[config.mk]
export PLATFORM = asap7
export DESIGN_NAME = request_recorder_ctrl
export DESIGN_NICKNAME = d
export VERILOG_FILES = /design/src/rtl/request_recorder_ctrl_pkg.sv /design/src/rtl/request_recorder_ctrl_tag_free_finder.sv /design/src/rtl/request_recorder_ctrl.sv
export SDC_FILE = /design/constraint.sdc
export NUM_CORES = 1
export LEC_CHECK = 0
export BUFFER_PORTS_ARGS = -buffer_cell BUFx2_ASAP7_75t_R
export CORE_ASPECT_RATIO = 0.75
export CORE_UTILIZATION = 55
export CORNER = BC
export DETAILED_ROUTE_END_ITERATION = 6
export HOLD_SLACK_MARGIN = 10.0
export PLACE_DENSITY = 0.87
export SLEW_MARGIN = 20
export SYNTH_ARGS = -nofsm -noshare
export SYNTH_HDL_FRONTEND = slang
export SYNTH_SLANG_ARGS = --single-unit
[constraint.sdc]
# times in ps, capacitances in fF
create_clock -name clk -period 380 [get_ports clk]
set_input_delay 0 -clock clk [delete_from_list [all_inputs] [get_ports clk]]
set_output_delay 0 -clock clk [all_outputs]
set_load 2 [all_outputs]
[src/rtl/request_recorder_ctrl_pkg.sv]
// Shared constants and record layout for the request-recorder tag controller.
package request_recorder_ctrl_pkg;

  // Tag pool size equals the recorder RAM depth.
  localparam int unsigned REQ_TAG_NUM = 32;
  localparam int unsigned REQ_TAG_W   = $clog2(REQ_TAG_NUM);
  localparam int unsigned REQ_REC_W   = 16;

  // Fields captured for each outbound non-posted request.
  typedef struct packed {
    logic [2:0] axi_id;
    logic [7:0] axi_len;
    logic [2:0] axi_size;
    logic [1:0] burst;
  } req_record_t;

  // Flatten a record into the RAM data word.
  function automatic logic [REQ_REC_W-1:0] pack_record(input req_record_t rec);
    return rec;
  endfunction

  // Recover the record fields from a RAM data word.
  function automatic req_record_t unpack_record(input logic [REQ_REC_W-1:0] word);
    return req_record_t'(word);
  endfunction

endpackage

[src/rtl/request_recorder_ctrl_tag_free_finder.sv]
// Lowest-index clear-bit priority encoder over the tag allocation bitmap.
module tag_free_finder #(
  parameter int unsigned NUM = 32,
  parameter int unsigned W   = $clog2(NUM)
) (
  input  logic [NUM-1:0] bitmap,
  output logic [W-1:0]   tag,
  output logic           any_free
);

  // Scan from the top down so the lowest clear bit is the last one written.
  always_comb begin
    tag      = '0;
    any_free = 1'b0;
    for (int i = NUM - 1; i >= 0; i--) begin
      if (!bitmap[i]) begin
        tag      = W'(i);
        any_free = 1'b1;
      end
    end
  end

endmodule

[src/rtl/request_recorder_ctrl.sv]
// Tag allocator and lookup sequencer for the request-recorder dual-port RAM.
// Tags are granted to outbound requests, records are stored at the tag address,
// and a tag is only returned to the pool once its final record is consumed.
module request_recorder_ctrl
  import request_recorder_ctrl_pkg::*;
#(
  parameter int unsigned TAG_NUM = REQ_TAG_NUM,
  parameter int unsigned TAG_W   = $clog2(TAG_NUM),
  parameter int unsigned REC_W   = REQ_REC_W
) (
  input  logic             clk,
  input  logic             rst,
  // Allocation side
  input  logic             alloc_valid,
  input  logic [REC_W-1:0] alloc_record,
  output logic             alloc_ready,
  output logic [TAG_W-1:0] alloc_tag,
  // Completion lookup side
  input  logic             cpl_valid,
  input  logic [TAG_W-1:0] cpl_tag,
  input  logic             cpl_last,
  output logic             cpl_ready,
  // Record output stage
  output logic             rec_valid,
  input  logic             rec_ready,
  output logic [TAG_W-1:0] rec_tag,
  output logic [REC_W-1:0] rec_data,
  output logic             rec_last,
  // Recorder RAM
  output logic             ram_wr_en,
  output logic [TAG_W-1:0] ram_wr_addr,
  output logic [REC_W-1:0] ram_wr_data,
  output logic [TAG_W-1:0] ram_rd_addr,
  input  logic [REC_W-1:0] ram_rd_data,
  // Status
  output logic [TAG_W:0]   outstanding,
  output logic             full,
  output logic             empty,
  output logic             err_unalloc
);

  localparam logic [TAG_W:0] FullCount = (TAG_W + 1)'(TAG_NUM);
  localparam logic [TAG_W:0] OneCount  = (TAG_W + 1)'(1);

  logic [TAG_NUM-1:0] bitmap_q, bitmap_d;
  logic [TAG_W:0]     outstanding_q, outstanding_d;
  logic               rec_valid_q, rec_valid_d;
  logic [TAG_W-1:0]   rec_tag_q, rec_tag_d;
  logic               rec_last_q, rec_last_d;
  logic               err_q, err_d;
  logic [TAG_W-1:0]   rd_addr_q, rd_addr_d;

  logic [TAG_W-1:0]   free_tag;
  logic               any_free;
  logic               alloc_hs;
  logic               cpl_hs;
  logic               cpl_hit;
  logic               rec_take;
  logic               rel_fire;

  tag_free_finder #(
    .NUM (TAG_NUM),
    .W   (TAG_W)
  ) u_finder (
    .bitmap   (bitmap_q),
    .tag      (free_tag),
    .any_free (any_free)
  );

  // Handshake decode and combinational outputs.
  always_comb begin
    full        = (outstanding_q == FullCount);
    empty       = (outstanding_q == '0);
    outstanding = outstanding_q;

    // any_free mirrors !full; kept so a counter/bitmap disagreement never grants a used tag.
    alloc_ready = !full && any_free;
    alloc_tag   = free_tag;
    alloc_hs    = alloc_valid && alloc_ready;

    ram_wr_en   = alloc_hs;
    ram_wr_addr = free_tag;
    ram_wr_data = alloc_record;

    cpl_ready   = !rec_valid_q || rec_ready;
    cpl_hs      = cpl_valid && cpl_ready;
    cpl_hit     = bitmap_q[cpl_tag];

    // Hold the read address while stalled so the RAM output stays put.
    ram_rd_addr = cpl_hs ? cpl_tag : rd_addr_q;

    rec_valid   = rec_valid_q;
    rec_tag     = rec_tag_q;
    rec_last    = rec_last_q;
    rec_data    = ram_rd_data;
    err_unalloc = err_q;

    rec_take    = rec_valid_q && rec_ready;
    rel_fire    = rec_take && rec_last_q;
  end

  // Next-state for the output stage, error pulse and held read address.
  always_comb begin
    rec_valid_d = rec_valid_q;
    rec_tag_d   = rec_tag_q;
    rec_last_d  = rec_last_q;
    err_d       = 1'b0;
    rd_addr_d   = rd_addr_q;

    if (cpl_hs) begin
      rd_addr_d   = cpl_tag;
      rec_valid_d = cpl_hit;
      err_d       = !cpl_hit;
      if (cpl_hit) begin
        rec_tag_d  = cpl_tag;
        rec_last_d = cpl_last;
      end
    end else if (rec_take) begin
      rec_valid_d = 1'b0;
    end
  end

  // Next-state for the allocation bitmap and outstanding counter.
  always_comb begin
    bitmap_d      = bitmap_q;
    outstanding_d = outstanding_q;

    // The grant comes from the pre-release bitmap, so set and clear never hit the same bit.
    if (alloc_hs) begin
      bitmap_d[free_tag] = 1'b1;
    end
    if (rel_fire) begin
      bitmap_d[rec_tag_q] = 1'b0;
    end

    unique case ({alloc_hs, rel_fire})
      2'b10:   outstanding_d = outstanding_q + OneCount;
      2'b01:   outstanding_d = outstanding_q - OneCount;
      default: outstanding_d = outstanding_q;
    endcase
  end

  // State registers with synchronous reset; RAM contents are left alone.
  always_ff @(posedge clk) begin
    if (rst) begin
      bitmap_q      <= '0;
      outstanding_q <= '0;
      rec_valid_q   <= 1'b0;
      rec_tag_q     <= '0;
      rec_last_q    <= 1'b0;
      err_q         <= 1'b0;
      rd_addr_q     <= '0;
    end else begin
      bitmap_q      <= bitmap_d;
      outstanding_q <= outstanding_d;
      rec_valid_q   <= rec_valid_d;
      rec_tag_q     <= rec_tag_d;
      rec_last_q    <= rec_last_d;
      err_q         <= err_d;
      rd_addr_q     <= rd_addr_d;
    end
  end

endmodule

# Word-level counts from Yosys, hierarchy flattened
# Index checks and enable logic that the tools add are counted.
[op_classes]
n_reduce_logical = 16
add_sub_neg = 2
bitwise = 4
magnitude_cmp = 5
n_eq_ne = 3
n_mux = 76
[op_table]
columns = ["cell", "n"]
rows = [
  ["$mux 5", 33],
  ["$mux 32", 2],
  ["$mux 1", 37],
  ["$and 32x32->32", 1],
  ["$not 32->32", 1],
  ["$or 32x32->32", 1],
  ["$lt 5x6->1 const B", 3],
  ["$pmux 6 s2", 1],
  ["$demux 1 s5", 2],
  ["$ge 5x1->1 const B", 2],
  ["$logic_and 1x1->1", 7],
  ["$add 6x1->6 const B", 1],
  ["$eq 6x6->1 const B", 1],
  ["$logic_not 6->1", 1],
  ["$sub 6x1->6 const B", 1],
  ["$bmux 1 s5", 1],
  ["$reduce_bool 2->1", 2],
  ["$logic_not 1->1", 3],
  ["$eq 2x1->1 const B", 1],
  ["$eq 2x2->1 const B", 1],
  ["$reduce_and 2->1", 1],
  ["$reduce_or 2->1", 1],
  ["$logic_or 1x1->1", 1],
  ["$not 1->1", 1],
]
[word_totals]
inputBits = 43
ff_bits = 51

# Longest topological paths before layout
# Gate-level depths: netlist of run 1.
[logic_depth]
word_depth = 40
depth_mapped = 14
depth_no_buf = 13

# Hierarchy
# A second synthesis of run 1 with hierarchy kept.
[hier_totals]
hier_cells = 471
hier_area_um2 = 52.371
[by_module_without_submodules]
columns = ["mod", "cells_per_inst", "seq_area_each_um2", "area_per_inst_um2", "n_inst"]
rows = [
  ["request_recorder_ctrl", 397, 14.872, 45.971, 1],
  ["tag_free_finder", 74, 0.000, 6.401, 1],
]

# Worst setup path before layout of run 1
# OpenSTA, ideal clock, no wires.
[synth_timing]
kind = "reg2reg"
startpoint = "register bitmap_q[23]"
endpoint = "register outstanding_q[5] (netlist: outstanding[5])"
t_arrival_ps = 305.3
slack_ps = 59.8
setup_ps = 14.9
n_path_buf = 0
period_less_slack_ps = 320.2
path_stages_with_launch = 14
path_cell_list = "DFFHQNx1 OR4x1 OR4x1 OR3x2 NAND2x2 INVx6 NOR2x2 FAx1 FAx1 INVx1 AND3x1 AO32x1 XNOR2x1 AND2x4"
[synth_between]
elab_chain_cells = 28
word_cells_on_any_way = 30
cone_classes = "eq/ne: 2; mux: 25; reduce/logical: 3"
[synth_rtl]
columns = ["element", "line_no", "rtl"]
rows = [
  ["from (decl)", "request_recorder_ctrl.sv:45", "logic [TAG_NUM-1:0] bitmap_q, bitmap_d;"],
  ["from (signal assigned)", "request_recorder_ctrl.sv:154", "bitmap_q <= bitmap_d;"],
  ["$mux 1 * (24 in a row)", "request_recorder_ctrl_tag_free_finder.sv:16", "if (!bitmap[i]) begin"],
  ["$logic_and 1x1->1 *", "request_recorder_ctrl.sv:77", "alloc_ready = !full && any_free;"],
  ["$logic_and 1x1->1 *", "request_recorder_ctrl.sv:79", "alloc_hs = alloc_valid && alloc_ready;"],
  ["net ram_wr_en", "request_recorder_ctrl.sv:30", "output logic ram_wr_en,"],
  ["$eq 2x1->1 or $eq 2x2->1 (tied branches)", "request_recorder_ctrl.sv:136", "unique case ({alloc_hs, rel_fire})"],
  ["$pmux 6 s2 or $reduce_bool 2->1 (tied branches)", "n/a", ""],
  ["to (signal assigned)", "request_recorder_ctrl.sv:155", "outstanding_q <= outstanding_d;"],
  ["to (decl)", "request_recorder_ctrl.sv:46", "logic [TAG_W:0] outstanding_q, outstanding_d;"],
]
# The timed path passes the listed nets; every way through them passes the cells marked *.
# A chain may end at the register's enable or synchronous reset.

# Worst setup path after layout of run 1
[layout_timing]
startpoint = "register bitmap_q[21]"
endpoint = "register outstanding_q[5] (netlist: outstanding[5])"
[layout_between]
elab_chain_cells = 26
word_cells_on_any_way = 28
cone_classes = "eq/ne: 2; mux: 23; reduce/logical: 3"
[layout_rtl]
columns = ["element", "line_no"]
rows = [
  ["$mux 1 * (22 in a row)", "request_recorder_ctrl_tag_free_finder.sv:16"],
  ["$logic_and 1x1->1 *", "request_recorder_ctrl.sv:77"],
  ["$logic_and 1x1->1 *", "request_recorder_ctrl.sv:79"],
  ["$eq 2x1->1 or $eq 2x2->1 (tied branches)", "request_recorder_ctrl.sv:136"],
  ["$pmux 6 s2 or $reduce_bool 2->1 (tied branches)", "n/a"],
]
# Mark *: on every way between the ends. The rest lies on a longest branch, timed or not.

==> results of run 1 <==
sequential cells by signal (all words and copies together) (netlist names):
name	flops
bitmap_q	32
outstanding	6
rd_addr_q	5
rec_tag	5
err_unalloc	1
rec_last	1
rec_valid	1
per-stage QoR:
stage	hold slack, ps	instances
2_1_floorplan	12.19	476
3_3_place_gp	0.04118	521
4_1_cts	10.58	581
3_5_place_dp	0.04118	521
5_1_grt	11.79	581
6_report	11.30	581
synthesized netlist by cell type (4+ instances only):
master                count
AND4x1_ASAP7_75t_R        7
BUFx3_ASAP7_75t_R         6
BUFx2_ASAP7_75t_R        48
OA211x2_ASAP7_75t_R      23
AO21x1_ASAP7_75t_R       40
BUFx8_ASAP7_75t_R         4
NOR2x1_ASAP7_75t_R       21
INVx1_ASAP7_75t_R        63
AOI21x1_ASAP7_75t_R       4
OR4x1_ASAP7_75t_R        13
OAI22x1_ASAP7_75t_R      14
AOI221x1_ASAP7_75t_R     12
AND3x1_ASAP7_75t_R       25
BUFx6f_ASAP7_75t_R        5
OA31x2_ASAP7_75t_R       15
DFFHQNx1_ASAP7_75t_R     51
OR3x1_ASAP7_75t_R        27
XNOR2x1_ASAP7_75t_R       4
AND2x2_ASAP7_75t_R       13
AOI211x1_ASAP7_75t_R      5
OR2x2_ASAP7_75t_R         7
NAND2x1_ASAP7_75t_R      20
OA21x2_ASAP7_75t_R        7
kinds of logic after synthesis:
| family | count (synthesis) | share of synthesized area |
|---|---|---|
| simple gates | 149 | 0.2456 |
| compound gates | 137 | 0.3215 |
| buf+inv | 132 | 0.1527 |
| flops | 51 | 0.2582 |
| xor+xnor | 5 | 0.01494 |
| fa+ha+maj | 2 | 0.007089 |
power by group:
part | internal, mW | switching [mW]
clock network | 0.0478 | 0.0665
logic | 0.0448 | 0.0574
registers | 0.209 | 0.00719
metal layers:
layer  vias to the layer above  wire [microns]
M7                           -               0
M6                           0               0
M5                           2              53
M4                          68             242
M3                         475             613
M2                        2495             482
M1                        1714               -
area by class of cell:
cell class,instances,area (sq um)
Inverter,66,2.989
Timing Repair Buffer,99,7.261
Clock buffer,8,0.8165
Fill cell,492,39.98
Tap cell,64,1.866
Multi-Input combinational cell,293,33.93
Sequential cell,51,14.87
cell usage in the layout (no fill, tap or decap), drive strengths merged, types with 5 or more instances in the layout:
cell      n
BUF     107
INV      66
DFFHQN   51
AO21     41
OR3      30
AND3     25
OA211    23
NOR2     22
NAND2    21
AND2     16
OR4      16
OA31     15
OAI22    14
AOI221   12
OR2       7
AND4      7
OA21      7
AOI211    5
XNOR2     5
tightest hold or removal path, stage by stage:
cell and delay, ps:
BUFx2_ASAP7_75t_R 10, BUFx2_ASAP7_75t_R 16, BUFx2_ASAP7_75t_R 14, AO21x1_ASAP7_75t_R 15
AND2x2_ASAP7_75t_R 14
worst min path at each step:
stage,slack (ps),cells after the start,to
final,11,5,rd_addr_q[3]$_SDFF_PP0_
after global routing,12,4,err_unalloc$_SDFF_PP0_
after CTS,11,5,rd_addr_q[2]$_SDFF_PP0_
after detailed placement,0.04,0,ram_wr_data[12]
after global placement,0.04,0,ram_wr_data[12]
after floorplan,12,1,ram_wr_data[0]
==> impl_metrics.prom, run 1 <==
# TYPE chip_impl_metric gauge
chip_impl_metric{name="grt.overflow.total",unit=""} 0
chip_impl_metric{name="drt_iter0_markers",unit=""} 150
chip_impl_info{name="grt_busiest_layer",value="M2"} 1
chip_impl_metric{name="dpl-instance-area",unit="sq um"} 57.12
chip_impl_info{name="critPathCapture",value="outstanding[5]$_SDFFE_PP0P_"} 1
chip_impl_metric{name="post-cts-setup-buffer-count",unit=""} 0
chip_impl_metric{name="postSynthAreaPerCell",unit="sq um"} 0.1210
chip_impl_metric{name="gpl.final_weighted_congestion",unit=""} 0.6175
chip_impl_metric{name="timing.final.crit_share",unit=""} 0.8929
chip_impl_metric{name="peakVddDrop",unit="mV"} 2.150
chip_impl_metric{name="cts_hold_buffers",unit=""} 52
chip_impl_metric{name="grt_pass1_vias",unit=""} 4287
chip_impl_metric{name="synth-warning-count",unit=""} 1
chip_impl_metric{name="final_layout_size_suffix_gt1_frac",unit=""} 0.3733
chip_impl_info{name="synth.top_cells.by_area",value="DFFHQNx1_ASAP7_75t_R 26%, AO21x1_ASAP7_75t_R 6.1%, BUFx2_ASAP7_75t_R 6.1%, OA31x2_ASAP7_75t_R 5.7%, INVx1_ASAP7_75t_R 4.8%"} 1
chip_impl_metric{name="cts_inserted_buffers",unit=""} 5
chip_impl_info{name="worst_r2r_startpoint",value="bitmap_q[21]$_SDFF_PP0_"} 1
chip_impl_metric{name="cts_buffer_depth",unit=""} 2
chip_impl_info{name="r2r_path_end",value="outstanding[5]$_SDFFE_PP0P_"} 1
chip_impl_metric{name="power_leakage",unit="nW"} 37.05
chip_impl_metric{name="postRouteWirelength",unit="microns"} 1392
chip_impl_info{name="path_cells",value="OR4x1 -> OR4x1 -> OR3x2 -> NAND2x2 -> INVx6 -> NOR2x2 -> FAx1 -> FAx1 -> INVx1 -> AND3x1 -> AO32x1 -> XNOR2x1 -> AND2x4"} 1
chip_impl_metric{name="async_reset_ff_frac",unit=""} 0
chip_impl_metric{name="design.final.nets",unit=""} 561
chip_impl_metric{name="grtUsagem4",unit=""} 0.04375
chip_impl_metric{name="placement_rows",unit=""} 32
chip_impl_info{name="hold_crit_start",value="cpl_tag[3]"} 1
chip_impl_info{name="cts_tree",value="done"} 1
chip_impl_metric{name="worst_slew_pin_slew",unit="ps"} 141.2
chip_impl_info{name="worstHoldPathType",value="input pin to register"} 1
chip_impl_metric{name="synth_top_cell_area_share",unit=""} 0.2582
chip_impl_metric{name="ys_types",unit=""} 46
chip_impl_metric{name="synth_cells",unit=""} 476
chip_impl_metric{name="final_max_slew_viol_count",unit=""} 0
chip_impl_metric{name="critical_path_depth_in_cells",unit=""} 13
chip_impl_metric{name="antenna_cells_inserted",unit=""} 0
chip_impl_metric{name="cpPeakStageDelay",unit="ps"} 56
chip_impl_info{name="setup.worst_path.start_class",value="register"} 1
chip_impl_metric{name="grt_use_total",unit=""} 0.1111
chip_impl_metric{name="m2_usage",unit=""} 0.2649
chip_impl_metric{name="place_worst_setup_slack",unit="ps"} 43.25
chip_impl_info{name="clockRootBuffer",value="BUFx4_ASAP7_75t_R"} 1
chip_impl_metric{name="final.setup.tns",unit="ps"} 0
chip_impl_info{name="status",value="completed"} 1
chip_impl_metric{name="grt_max_degree",unit=""} 39
chip_impl_metric{name="use_m3",unit=""} 0.2021
chip_impl_info{name="end_kind",value="register"} 1
chip_impl_metric{name="global_route_wire_length_before_repair",unit="microns"} 2137
chip_impl_metric{name="io_buffer_count",unit=""} 44
chip_impl_metric{name="final_critical_path_setup_slack",unit="ps"} 40.70
chip_impl_metric{name="post-route-cell-area",unit="sq um"} 61.73
chip_impl_metric{name="h-tree-depth",unit=""} 2
chip_impl_metric{name="ys_ff_latch",unit=""} 51
chip_impl_metric{name="avgRoutedWirePerCell",unit="microns"} 2.396
chip_impl_metric{name="core_area",unit="sq um"} 101.7
chip_impl_metric{name="syn_nets",unit=""} 521
chip_impl_info{name="netlist.top_cell.by_area",value="DFFHQNx1_ASAP7_75t_R"} 1
chip_impl_metric{name="dp_hpwl",unit="microns"} 951.8
chip_impl_metric{name="final_util",unit=""} 0.6069
chip_impl_metric{name="fp.dieArea",unit="sq um"} 150.0
chip_impl_metric{name="worstSkewPairLatency",unit="ps"} 45
chip_impl_metric{name="final_antenna_net_count",unit=""} 0
chip_impl_metric{name="start_util",unit=""} 0.5662
chip_impl_metric{name="final_hold_viol_count",unit=""} 0
chip_impl_metric{name="cap_violations",unit=""} 0
chip_impl_info{name="critical_path_source",value="bitmap_q[21]$_SDFF_PP0_"} 1
chip_impl_metric{name="timing.fmax",unit="MHz"} 2947
chip_impl_metric{name="mappedNetlistArea",unit="sq um"} 57.59
chip_impl_metric{name="top_level_ports",unit=""} 109
chip_impl_metric{name="worstPathMaxFanout",unit=""} 7
chip_impl_metric{name="critical_path_arrival",unit="ps"} 377
chip_impl_metric{name="skew",unit="ps"} 3.059
chip_impl_info{name="grt_setup_unrepaired",value="false"} 1
chip_impl_metric{name="path_clk_slew",unit="ps"} 21
chip_impl_metric{name="die_y",unit="microns"} 10.86
chip_impl_info{name="yosys_most_used_dff",value="DFFHQNx1_ASAP7_75t_R"} 1
chip_impl_metric{name="drcViolationCount",unit=""} 0
chip_impl_metric{name="routed-via-count",unit=""} 4754
chip_impl_metric{name="power_per_cell_area",unit="nW/um^2"} 7009
chip_impl_metric{name="synth_sequential_area_ratio",unit=""} 0.2582
chip_impl_metric{name="worst-endpoint-required",unit="ps"} 418
chip_impl_metric{name="cp.buffers_inverters",unit=""} 2
chip_impl_metric{name="rrSetupSlack",unit="ps"} 41
chip_impl_info{name="cpLargestDelayFamily",value="simple AND/OR/NAND/NOR gates"} 1
chip_impl_metric{name="die_w",unit="microns"} 13.82
chip_impl_info{name="critical-path-slowest-cell",value="DFFHQNx1_ASAP7_75t_R"} 1
chip_impl_metric{name="final_period_minus_worst_setup_slack",unit="ps"} 339.3
chip_impl_metric{name="area_growth_synth_to_finish",unit="%"} 7.190
chip_impl_metric{name="drt-vias-per-instance",unit=""} 8.182
chip_impl_metric{name="slew_headroom",unit=""} 0.5589
chip_impl_metric{name="total_power",unit="uW"} 432.7
chip_impl_info{name="timing_worst_setup_path_type",value="register to register"} 1
chip_impl_metric{name="reg2reg_depth",unit=""} 13
chip_impl_metric{name="cts_resized",unit=""} 0
chip_impl_metric{name="dr.pass1.iters",unit=""} 4
chip_impl_metric{name="setup_violating_endpoint_count_in_the_final_report",unit=""} 0
chip_impl_metric{name="clock_sinks",unit=""} 51
Note: power is estimated with default switching activity, not from simulation.
==> run 2, diff against run 1 <==
--- a/config.mk
+++ b/config.mk
@@ -11,7 +11,7 @@
 export CORNER = BC
 export DETAILED_ROUTE_END_ITERATION = 6
 export HOLD_SLACK_MARGIN = 10.0
-export PLACE_DENSITY = 0.87
+export PLACE_DENSITY = 0.93
 export SLEW_MARGIN = 20
 export SYNTH_ARGS = -nofsm -noshare
 export SYNTH_HDL_FRONTEND = slang
==> run 2 against run 1 <==
Net effect:
- flip-flop and latch count did not move
- count of clock-buffer cells in the layout is 1 lower
- clock skew up 0.080 ps
- power is 2.7% higher
- critical endpoint unchanged
- critical path depth did not move
- die area did not move
==> impl_metrics.prom, run 2 (synthesis results as in run 1) <==
# TYPE chip_impl_metric gauge
chip_impl_info{name="status",value="completed"} 1
chip_impl_metric{name="antenna_cells_inserted",unit=""} 0
chip_impl_metric{name="peakVddDrop",unit="mV"} 2.157
chip_impl_metric{name="share_seq_of_total_power",unit=""} 0.486
chip_impl_metric{name="rrSetupSlack",unit="ps"} 41
chip_impl_metric{name="fp.dieArea",unit="sq um"} 150.0
chip_impl_metric{name="drcViolationCount",unit=""} 0
chip_impl_metric{name="power.share.combinational",unit=""} 0.230
chip_impl_metric{name="power_per_cell_area",unit="nW/um^2"} 7187
chip_impl_metric{name="flip_flop_count_of_the_largest_register_all_copies_and_words_added",unit=""} 32
chip_impl_metric{name="postRouteWirelength",unit="microns"} 1383
chip_impl_metric{name="start_util",unit=""} 0.5662
chip_impl_metric{name="drt_iter0_markers",unit=""} 165
chip_impl_metric{name="placement_rows",unit=""} 32
chip_impl_info{name="grt_setup_unrepaired",value="false"} 1
chip_impl_metric{name="final_layout_size_suffix_gt1_frac",unit=""} 0.3733
chip_impl_metric{name="setup_violating_endpoint_count_in_the_final_report",unit=""} 0
chip_impl_metric{name="clock_sinks",unit=""} 51
chip_impl_metric{name="cap_violations",unit=""} 0
chip_impl_metric{name="worstSkewPairLatency",unit="ps"} 45
chip_impl_metric{name="top_level_ports",unit=""} 109
chip_impl_metric{name="die_w",unit="microns"} 13.82
chip_impl_info{name="hold_crit_start",value="cpl_tag[2]"} 1
chip_impl_info{name="most_common_library_cell_in_the_layout_ignoring_fill_and_taps",value="BUFx2_ASAP7_75t_R"} 1
chip_impl_metric{name="critical_path_arrival",unit="ps"} 377
chip_impl_info{name="regMostFlops",value="bitmap_q"} 1
chip_impl_metric{name="global_route_wire_length_before_repair",unit="microns"} 2125
chip_impl_info{name="end_kind",value="register"} 1
chip_impl_metric{name="clockPowerShare",unit=""} 0.284
chip_impl_metric{name="h-tree-depth",unit=""} 2
chip_impl_metric{name="power_leakage",unit="nW"} 37.19
chip_impl_metric{name="place_worst_setup_slack",unit="ps"} 39.78
chip_impl_info{name="mostFrequentLayoutCells",value="96 x BUFx2_ASAP7_75t_R, 63 x INVx1_ASAP7_75t_R, 51 x DFFHQNx1_ASAP7_75t_R"} 1
chip_impl_metric{name="final_hold_viol_count",unit=""} 0
chip_impl_metric{name="io_buffer_count",unit=""} 44
chip_impl_info{name="cts_tree",value="done"} 1
chip_impl_metric{name="grt_max_degree",unit=""} 39
chip_impl_metric{name="dp_hpwl",unit="microns"} 946.5
chip_impl_info{name="clockRootBuffer",value="BUFx4_ASAP7_75t_R"} 1
chip_impl_info{name="worst_r2r_startpoint",value="bitmap_q[21]$_SDFF_PP0_"} 1
chip_impl_metric{name="worst_slew_pin_slew",unit="ps"} 141.3
chip_impl_info{name="worstHoldPathType",value="input pin to register"} 1
chip_impl_info{name="timing_worst_setup_path_type",value="register to register"} 1
chip_impl_metric{name="grt_pass1_vias",unit=""} 4327
chip_impl_metric{name="path_clk_slew",unit="ps"} 22
chip_impl_metric{name="final_max_slew_viol_count",unit=""} 0
chip_impl_metric{name="cts_inserted_buffers",unit=""} 5
chip_impl_metric{name="avgRoutedWirePerCell",unit="microns"} 2.380
chip_impl_metric{name="final.setup.tns",unit="ps"} 0
chip_impl_metric{name="die_y",unit="microns"} 10.86
chip_impl_metric{name="area_growth_synth_to_finish",unit="%"} 7.392
chip_impl_metric{name="n_fill_cell",unit=""} 479
chip_impl_metric{name="proportion_of_total_power_due_to_net_switching",unit=""} 0.3004
chip_impl_info{name="r2r_path_end",value="outstanding[5]$_SDFFE_PP0P_"} 1
chip_impl_metric{name="design.final.nets",unit=""} 561
chip_impl_metric{name="slew_headroom",unit=""} 0.5584
chip_impl_info{name="setup.worst_path.start_class",value="register"} 1
chip_impl_metric{name="grt_use_total",unit=""} 0.1086
chip_impl_metric{name="timing.final.crit_share",unit=""} 0.8925
chip_impl_info{name="timing.hold.worst_endpoint",value="rd_addr_q[2]$_SDFF_PP0_"} 1
chip_impl_metric{name="place_inst",unit=""} 521
chip_impl_metric{name="worst-endpoint-required",unit="ps"} 418
chip_impl_metric{name="intPower",unit="uW"} 310.9
chip_impl_metric{name="timing.fmax",unit="MHz"} 2949
chip_impl_metric{name="post-cts-setup-buffer-count",unit=""} 0
chip_impl_metric{name="final_antenna_net_count",unit=""} 0
chip_impl_metric{name="drt-vias-per-instance",unit=""} 8.129
chip_impl_metric{name="final_cell_count_no_fill",unit=""} 581
chip_impl_metric{name="core_area",unit="sq um"} 101.7
chip_impl_metric{name="worst_hold_path.num_cells",unit=""} 5
chip_impl_metric{name="final_critical_path_setup_slack",unit="ps"} 40.85
chip_impl_metric{name="reg2reg_depth",unit=""} 13
chip_impl_metric{name="skew",unit="ps"} 3.139
chip_impl_metric{name="cts_buffer_depth",unit=""} 2
chip_impl_metric{name="gpl.final_weighted_congestion",unit=""} 0.6124
chip_impl_metric{name="grt.overflow.total",unit=""} 0
chip_impl_metric{name="dr.pass1.iters",unit=""} 4
chip_impl_metric{name="final_period_minus_worst_setup_slack",unit="ps"} 339.2
chip_impl_metric{name="worstPathMaxFanout",unit=""} 7
chip_impl_metric{name="final_util",unit=""} 0.6081
chip_impl_metric{name="switchingPower",unit="uW"} 133.5
chip_impl_metric{name="routed-via-count",unit=""} 4723
## run 2: cell types whose count changed in the layout (fill, tap and decap cells not counted)
cell,change
BUFx12_ASAP7_75t_R,+1
BUFx2_ASAP7_75t_R,-1
BUFx4f_ASAP7_75t_R,-1
INVx3_ASAP7_75t_R,+1
## run 2: critical path, stage by stage (launching register included)
cell                  delay, ps
DFFHQNx1_ASAP7_75t_R         55
OR4x1_ASAP7_75t_R            39
OR4x1_ASAP7_75t_R            30
OR3x2_ASAP7_75t_R            29
NAND2x2_ASAP7_75t_R          16
INVx6_ASAP7_75t_R             9
NOR2x2_ASAP7_75t_R           12
FAx1_ASAP7_75t_R             27
FAx1_ASAP7_75t_R             33
INVx1_ASAP7_75t_R            14
AND3x1_ASAP7_75t_R           15
AO32x1_ASAP7_75t_R           24
XNOR2x1_ASAP7_75t_R          11
AND2x4_ASAP7_75t_R           16
## run 2: worst max-delay path by stage
stage | to | depth (start not counted) | startpoint
4_1_cts | outstanding[5]$_SDFFE_PP0P_ | 13 | bitmap_q[21]$_SDFF_PP0_
6_report | outstanding[5]$_SDFFE_PP0P_ | 13 | bitmap_q[21]$_SDFF_PP0_
3_5_place_dp | outstanding[5]$_SDFFE_PP0P_ | 13 | bitmap_q[21]$_SDFF_PP0_
3_3_place_gp | outstanding[5]$_SDFFE_PP0P_ | 13 | bitmap_q[21]$_SDFF_PP0_
2_1_floorplan | outstanding[5]$_SDFFE_PP0P_ | 13 | bitmap_q[23]$_SDFF_PP0_
5_1_grt | outstanding[5]$_SDFFE_PP0P_ | 13 | bitmap_q[21]$_SDFF_PP0_
## run 2: area by class of cell
class	count	area (sq um)	share of cell area
clock buffers	7	0.8602	0.01391
clock inverters	1	0.07290	0.001179
inverters	66	2.989	0.04833
multi-input cells	293	33.93	0.5486
flip-flops and latches	51	14.87	0.2405
well taps	64	1.866	0.03017
repair buffers	99	7.261	0.1174
## run 2: timing repair
action | CTS | global route
endpoints found under the setup margin | 0 | 0
resized for setup | 0 | 0
hold buffers | 52 | 0
endpoints found under the hold margin | 47 | 0
## run 2: power by group through the flow
| stage | sequential, mW | clock (mW) | combinational (mW) |
|---|---|---|---|
| detailed placement | 0.224 | 0 | 0.0851 |
| finish | 0.216 | 0.126 | 0.102 |
| global route | 0.216 | 0.132 | 0.106 |
| floorplan | 0.222 | 0 | 0.0829 |
| CTS | 0.216 | 0.126 | 0.102 |
| global placement | 0.224 | 0 | 0.0842 |
## run 2: per-stage QoR
step	power, mW	hold WS [ps]	instance area [sq um]
finish	0.4445	11.05	61.85
global placement	0.3079	0.04118	57.12
CTS	0.4434	10.45	61.85
detailed placement	0.3091	0.04118	57.12
global route	0.4535	10.63	61.85
floorplan	0.3052	12.19	57.59
## run 2: layer usage
metal | wire length, microns | track usage | up-vias
M7 | 0 | 0 | -
M6 | 0 | 0 | 0
M5 | 54 | 0.03293 | 0
M4 | 255 | 0.04532 | 82
M3 | 602 | 0.1964 | 523
M2 | 470 | 0.2574 | 2404
M1 | - | - | 1714
==> run 3, diff against run 2 <==
==> constraint.sdc (replaced) <==
# times in ps, capacitances in fF
create_clock -name clk -period 380 [get_ports clk]
set_input_delay 38 -clock clk [delete_from_list [all_inputs] [get_ports clk]]
set_output_delay 38 -clock clk [all_outputs]
set_load 2 [all_outputs]
==> run 3 against run 2 <==
Net effect:
- via count decreased by 4.8%
- combinational power decreased by 16%
- critical endpoint unchanged
- non-clock buffer count decreased by 52
- setup slack got worse by 1.5 ps
- flip-flop and latch count unchanged
- largest power group unchanged
- design area decreased by 6.1%
==> impl_metrics.prom, run 3 (synthesis results as in run 1) <==
# TYPE chip_impl_metric gauge
chip_impl_metric{name="setup_violating_endpoint_count_in_the_final_report",unit=""} 0
chip_impl_metric{name="path_clk_slew",unit="ps"} 22
chip_impl_metric{name="drt-vias-per-instance",unit=""} 8.501
chip_impl_info{name="end_kind",value="register"} 1
chip_impl_metric{name="design.final.nets",unit=""} 509
chip_impl_info{name="grt_setup_unrepaired",value="false"} 1
chip_impl_metric{name="die_y",unit="microns"} 10.86
chip_impl_metric{name="final_period_minus_worst_setup_slack",unit="ps"} 340.6
chip_impl_metric{name="timing.fmax",unit="MHz"} 2936
chip_impl_metric{name="cts_buffer_depth",unit=""} 2
chip_impl_metric{name="worst_slew_pin_slew",unit="ps"} 150.5
chip_impl_metric{name="n_fill_cell",unit=""} 475
chip_impl_metric{name="total_power",unit="uW"} 428.8
chip_impl_metric{name="final_cell_count_no_fill",unit=""} 529
chip_impl_metric{name="die_w",unit="microns"} 13.82
chip_impl_metric{name="h-tree-depth",unit=""} 2
chip_impl_info{name="clockRootBuffer",value="BUFx4_ASAP7_75t_R"} 1
chip_impl_metric{name="worst-endpoint-required",unit="ps"} 418
chip_impl_info{name="status",value="completed"} 1
chip_impl_info{name="path_cells",value="OR4x1 -> OR4x1 -> OR3x2 -> NAND2x2 -> INVx6 -> NOR2x2 -> FAx1 -> FAx1 -> INVx1 -> AND3x1 -> AO32x1 -> XNOR2x1 -> AND2x4"} 1
chip_impl_metric{name="final_layout_size_suffix_gt1_frac",unit=""} 0.3032
chip_impl_metric{name="postRouteWirelength",unit="microns"} 1282
chip_impl_metric{name="global_route_wire_length_before_repair",unit="microns"} 1968
chip_impl_info{name="cts_tree",value="done"} 1
chip_impl_metric{name="grt_use_total",unit=""} 0.1008
chip_impl_metric{name="place_inst",unit=""} 521
chip_impl_metric{name="slew_headroom",unit=""} 0.5297
chip_impl_metric{name="placement_rows",unit=""} 32
chip_impl_metric{name="skew",unit="ps"} 2.937
chip_impl_info{name="worstHoldPathType",value="input pin to register"} 1
chip_impl_metric{name="power_leakage",unit="nW"} 34.86
chip_impl_metric{name="gpl.final_weighted_congestion",unit=""} 0.6124
chip_impl_metric{name="final.setup.tns",unit="ps"} 0
chip_impl_info{name="cpLargestDelayFamily",value="simple AND/OR/NAND/NOR gates"} 1
chip_impl_info{name="timing_worst_setup_path_type",value="register to register"} 1
chip_impl_metric{name="grt_pass1_vias",unit=""} 3932
chip_impl_metric{name="cap_violations",unit=""} 0
chip_impl_info{name="setup.worst_path.start_class",value="register"} 1
chip_impl_metric{name="core_area",unit="sq um"} 101.7
chip_impl_metric{name="routed-via-count",unit=""} 4497
chip_impl_metric{name="clock_sinks",unit=""} 51
chip_impl_metric{name="cts_hold_buffers",unit=""} 0
chip_impl_info{name="critical_path_source",value="bitmap_q[21]$_SDFF_PP0_"} 1
chip_impl_metric{name="timing.final.crit_share",unit=""} 0.8964
chip_impl_info{name="hold_crit_start",value="rec_ready"} 1
chip_impl_metric{name="power_per_cell_area",unit="nW/um^2"} 7386
chip_impl_metric{name="peakVddDrop",unit="mV"} 2.165
chip_impl_metric{name="avgRoutedWirePerCell",unit="microns"} 2.423
chip_impl_metric{name="critical_path_arrival",unit="ps"} 378
chip_impl_metric{name="start_util",unit=""} 0.5662
chip_impl_metric{name="area_growth_synth_to_finish",unit="%"} 0.8102
chip_impl_info{name="critical-path-slowest-cell",value="DFFHQNx1_ASAP7_75t_R"} 1
chip_impl_metric{name="final_critical_path_setup_slack",unit="ps"} 39.35
chip_impl_info{name="most_common_library_cell_in_the_layout_ignoring_fill_and_taps",value="INVx1_ASAP7_75t_R"} 1
chip_impl_metric{name="place_worst_setup_slack",unit="ps"} 39.78
chip_impl_metric{name="post-cts-setup-buffer-count",unit=""} 0
chip_impl_metric{name="dp_hpwl",unit="microns"} 946.5
chip_impl_info{name="mostFrequentLayoutCells",value="63 x INVx1_ASAP7_75t_R, 51 x DFFHQNx1_ASAP7_75t_R, 44 x BUFx2_ASAP7_75t_R"} 1
chip_impl_metric{name="antenna_cells_inserted",unit=""} 0
chip_impl_metric{name="cts_inserted_buffers",unit=""} 5
chip_impl_metric{name="flip_flop_count_of_the_largest_register_all_copies_and_words_added",unit=""} 32
chip_impl_metric{name="fp.dieArea",unit="sq um"} 150.0
chip_impl_metric{name="io_buffer_count",unit=""} 44
chip_impl_metric{name="dr.pass1.iters",unit=""} 4
chip_impl_metric{name="drcViolationCount",unit=""} 0
chip_impl_metric{name="drt_iter0_markers",unit=""} 125
chip_impl_info{name="regMostFlops",value="bitmap_q"} 1
chip_impl_info{name="worst_r2r_startpoint",value="bitmap_q[21]$_SDFF_PP0_"} 1
chip_impl_metric{name="grt.overflow.total",unit=""} 0
chip_impl_metric{name="final_max_slew_viol_count",unit=""} 0
chip_impl_metric{name="cpPeakStageDelay",unit="ps"} 55
chip_impl_metric{name="final_hold_viol_count",unit=""} 0
chip_impl_metric{name="final_antenna_net_count",unit=""} 0
chip_impl_metric{name="grt_max_degree",unit=""} 39
chip_impl_metric{name="cp.buffers_inverters",unit=""} 2
chip_impl_metric{name="cts_resized",unit=""} 0
chip_impl_metric{name="worstSkewPairLatency",unit="ps"} 45
chip_impl_metric{name="top_level_ports",unit=""} 109
chip_impl_metric{name="worstPathMaxFanout",unit=""} 7
chip_impl_metric{name="worst_hold_slack",unit="ps"} 15.01
-- run 3: routing by layer --
layer | vias to the layer above | global-route usage | wire length [microns]
M7 | - | 0 | 0
M1 | 1610 | - | -
M3 | 475 | 0.1839 | 568
M4 | 89 | 0.03956 | 247
M2 | 2303 | 0.2457 | 430
M6 | 0 | 0.003376 | 3
M5 | 20 | 0.02113 | 32
-- run 3: cell type report --
cell class              instances  area, sq um  area share
clock buffers                   7       0.8602     0.01482
clock inverters                 1      0.07290    0.001256
inverters                      66        2.989     0.05148
multi-input cells             293        33.93      0.5844
flip-flops and latches         51        14.87      0.2562
well taps                      64        1.866     0.03214
repair buffers                 47        3.470     0.05977
-- run 3: per-stage QoR --
| stage | area, sq um | utilization |
|---|---|---|
| 5_1_grt | 58.06 | 0.5708 |
| 2_1_floorplan | 57.59 | - |
| 6_report | 58.06 | 0.5708 |
| 3_5_place_dp | 57.12 | 0.5616 |
| 4_1_cts | 58.06 | 0.5708 |
| 3_3_place_gp | 57.12 | 0.5616 |
-- run 3: path summary, 6_finish.rpt --
path,to,slack [ps],depth (start not counted)
max,outstanding[5]$_SDFFE_PP0P_,39,13
min,rec_valid$_SDFFE_PP0P_,15,3
max reg2reg,outstanding[5]$_SDFFE_PP0P_,39,13
min reg2reg,bitmap_q[12]$_SDFF_PP0_,38,1
-- run 3: tightest hold or removal path, cell delays in order --
cell,delay (ps)
BUFx2_ASAP7_75t_R,11
OR2x2_ASAP7_75t_R,15
AOI21x1_ASAP7_75t_R,8
-- run 3: where the power goes --
| group | switching (mW) | total [mW] | leakage, nW | internal [mW] |
|---|---|---|---|---|
| registers | 0.00717 | 0.216 | 8.36 | 0.209 |
| clock network | 0.0694 | 0.127 | 0.745 | 0.0573 |
| logic | 0.0506 | 0.0861 | 25.8 | 0.0355 |
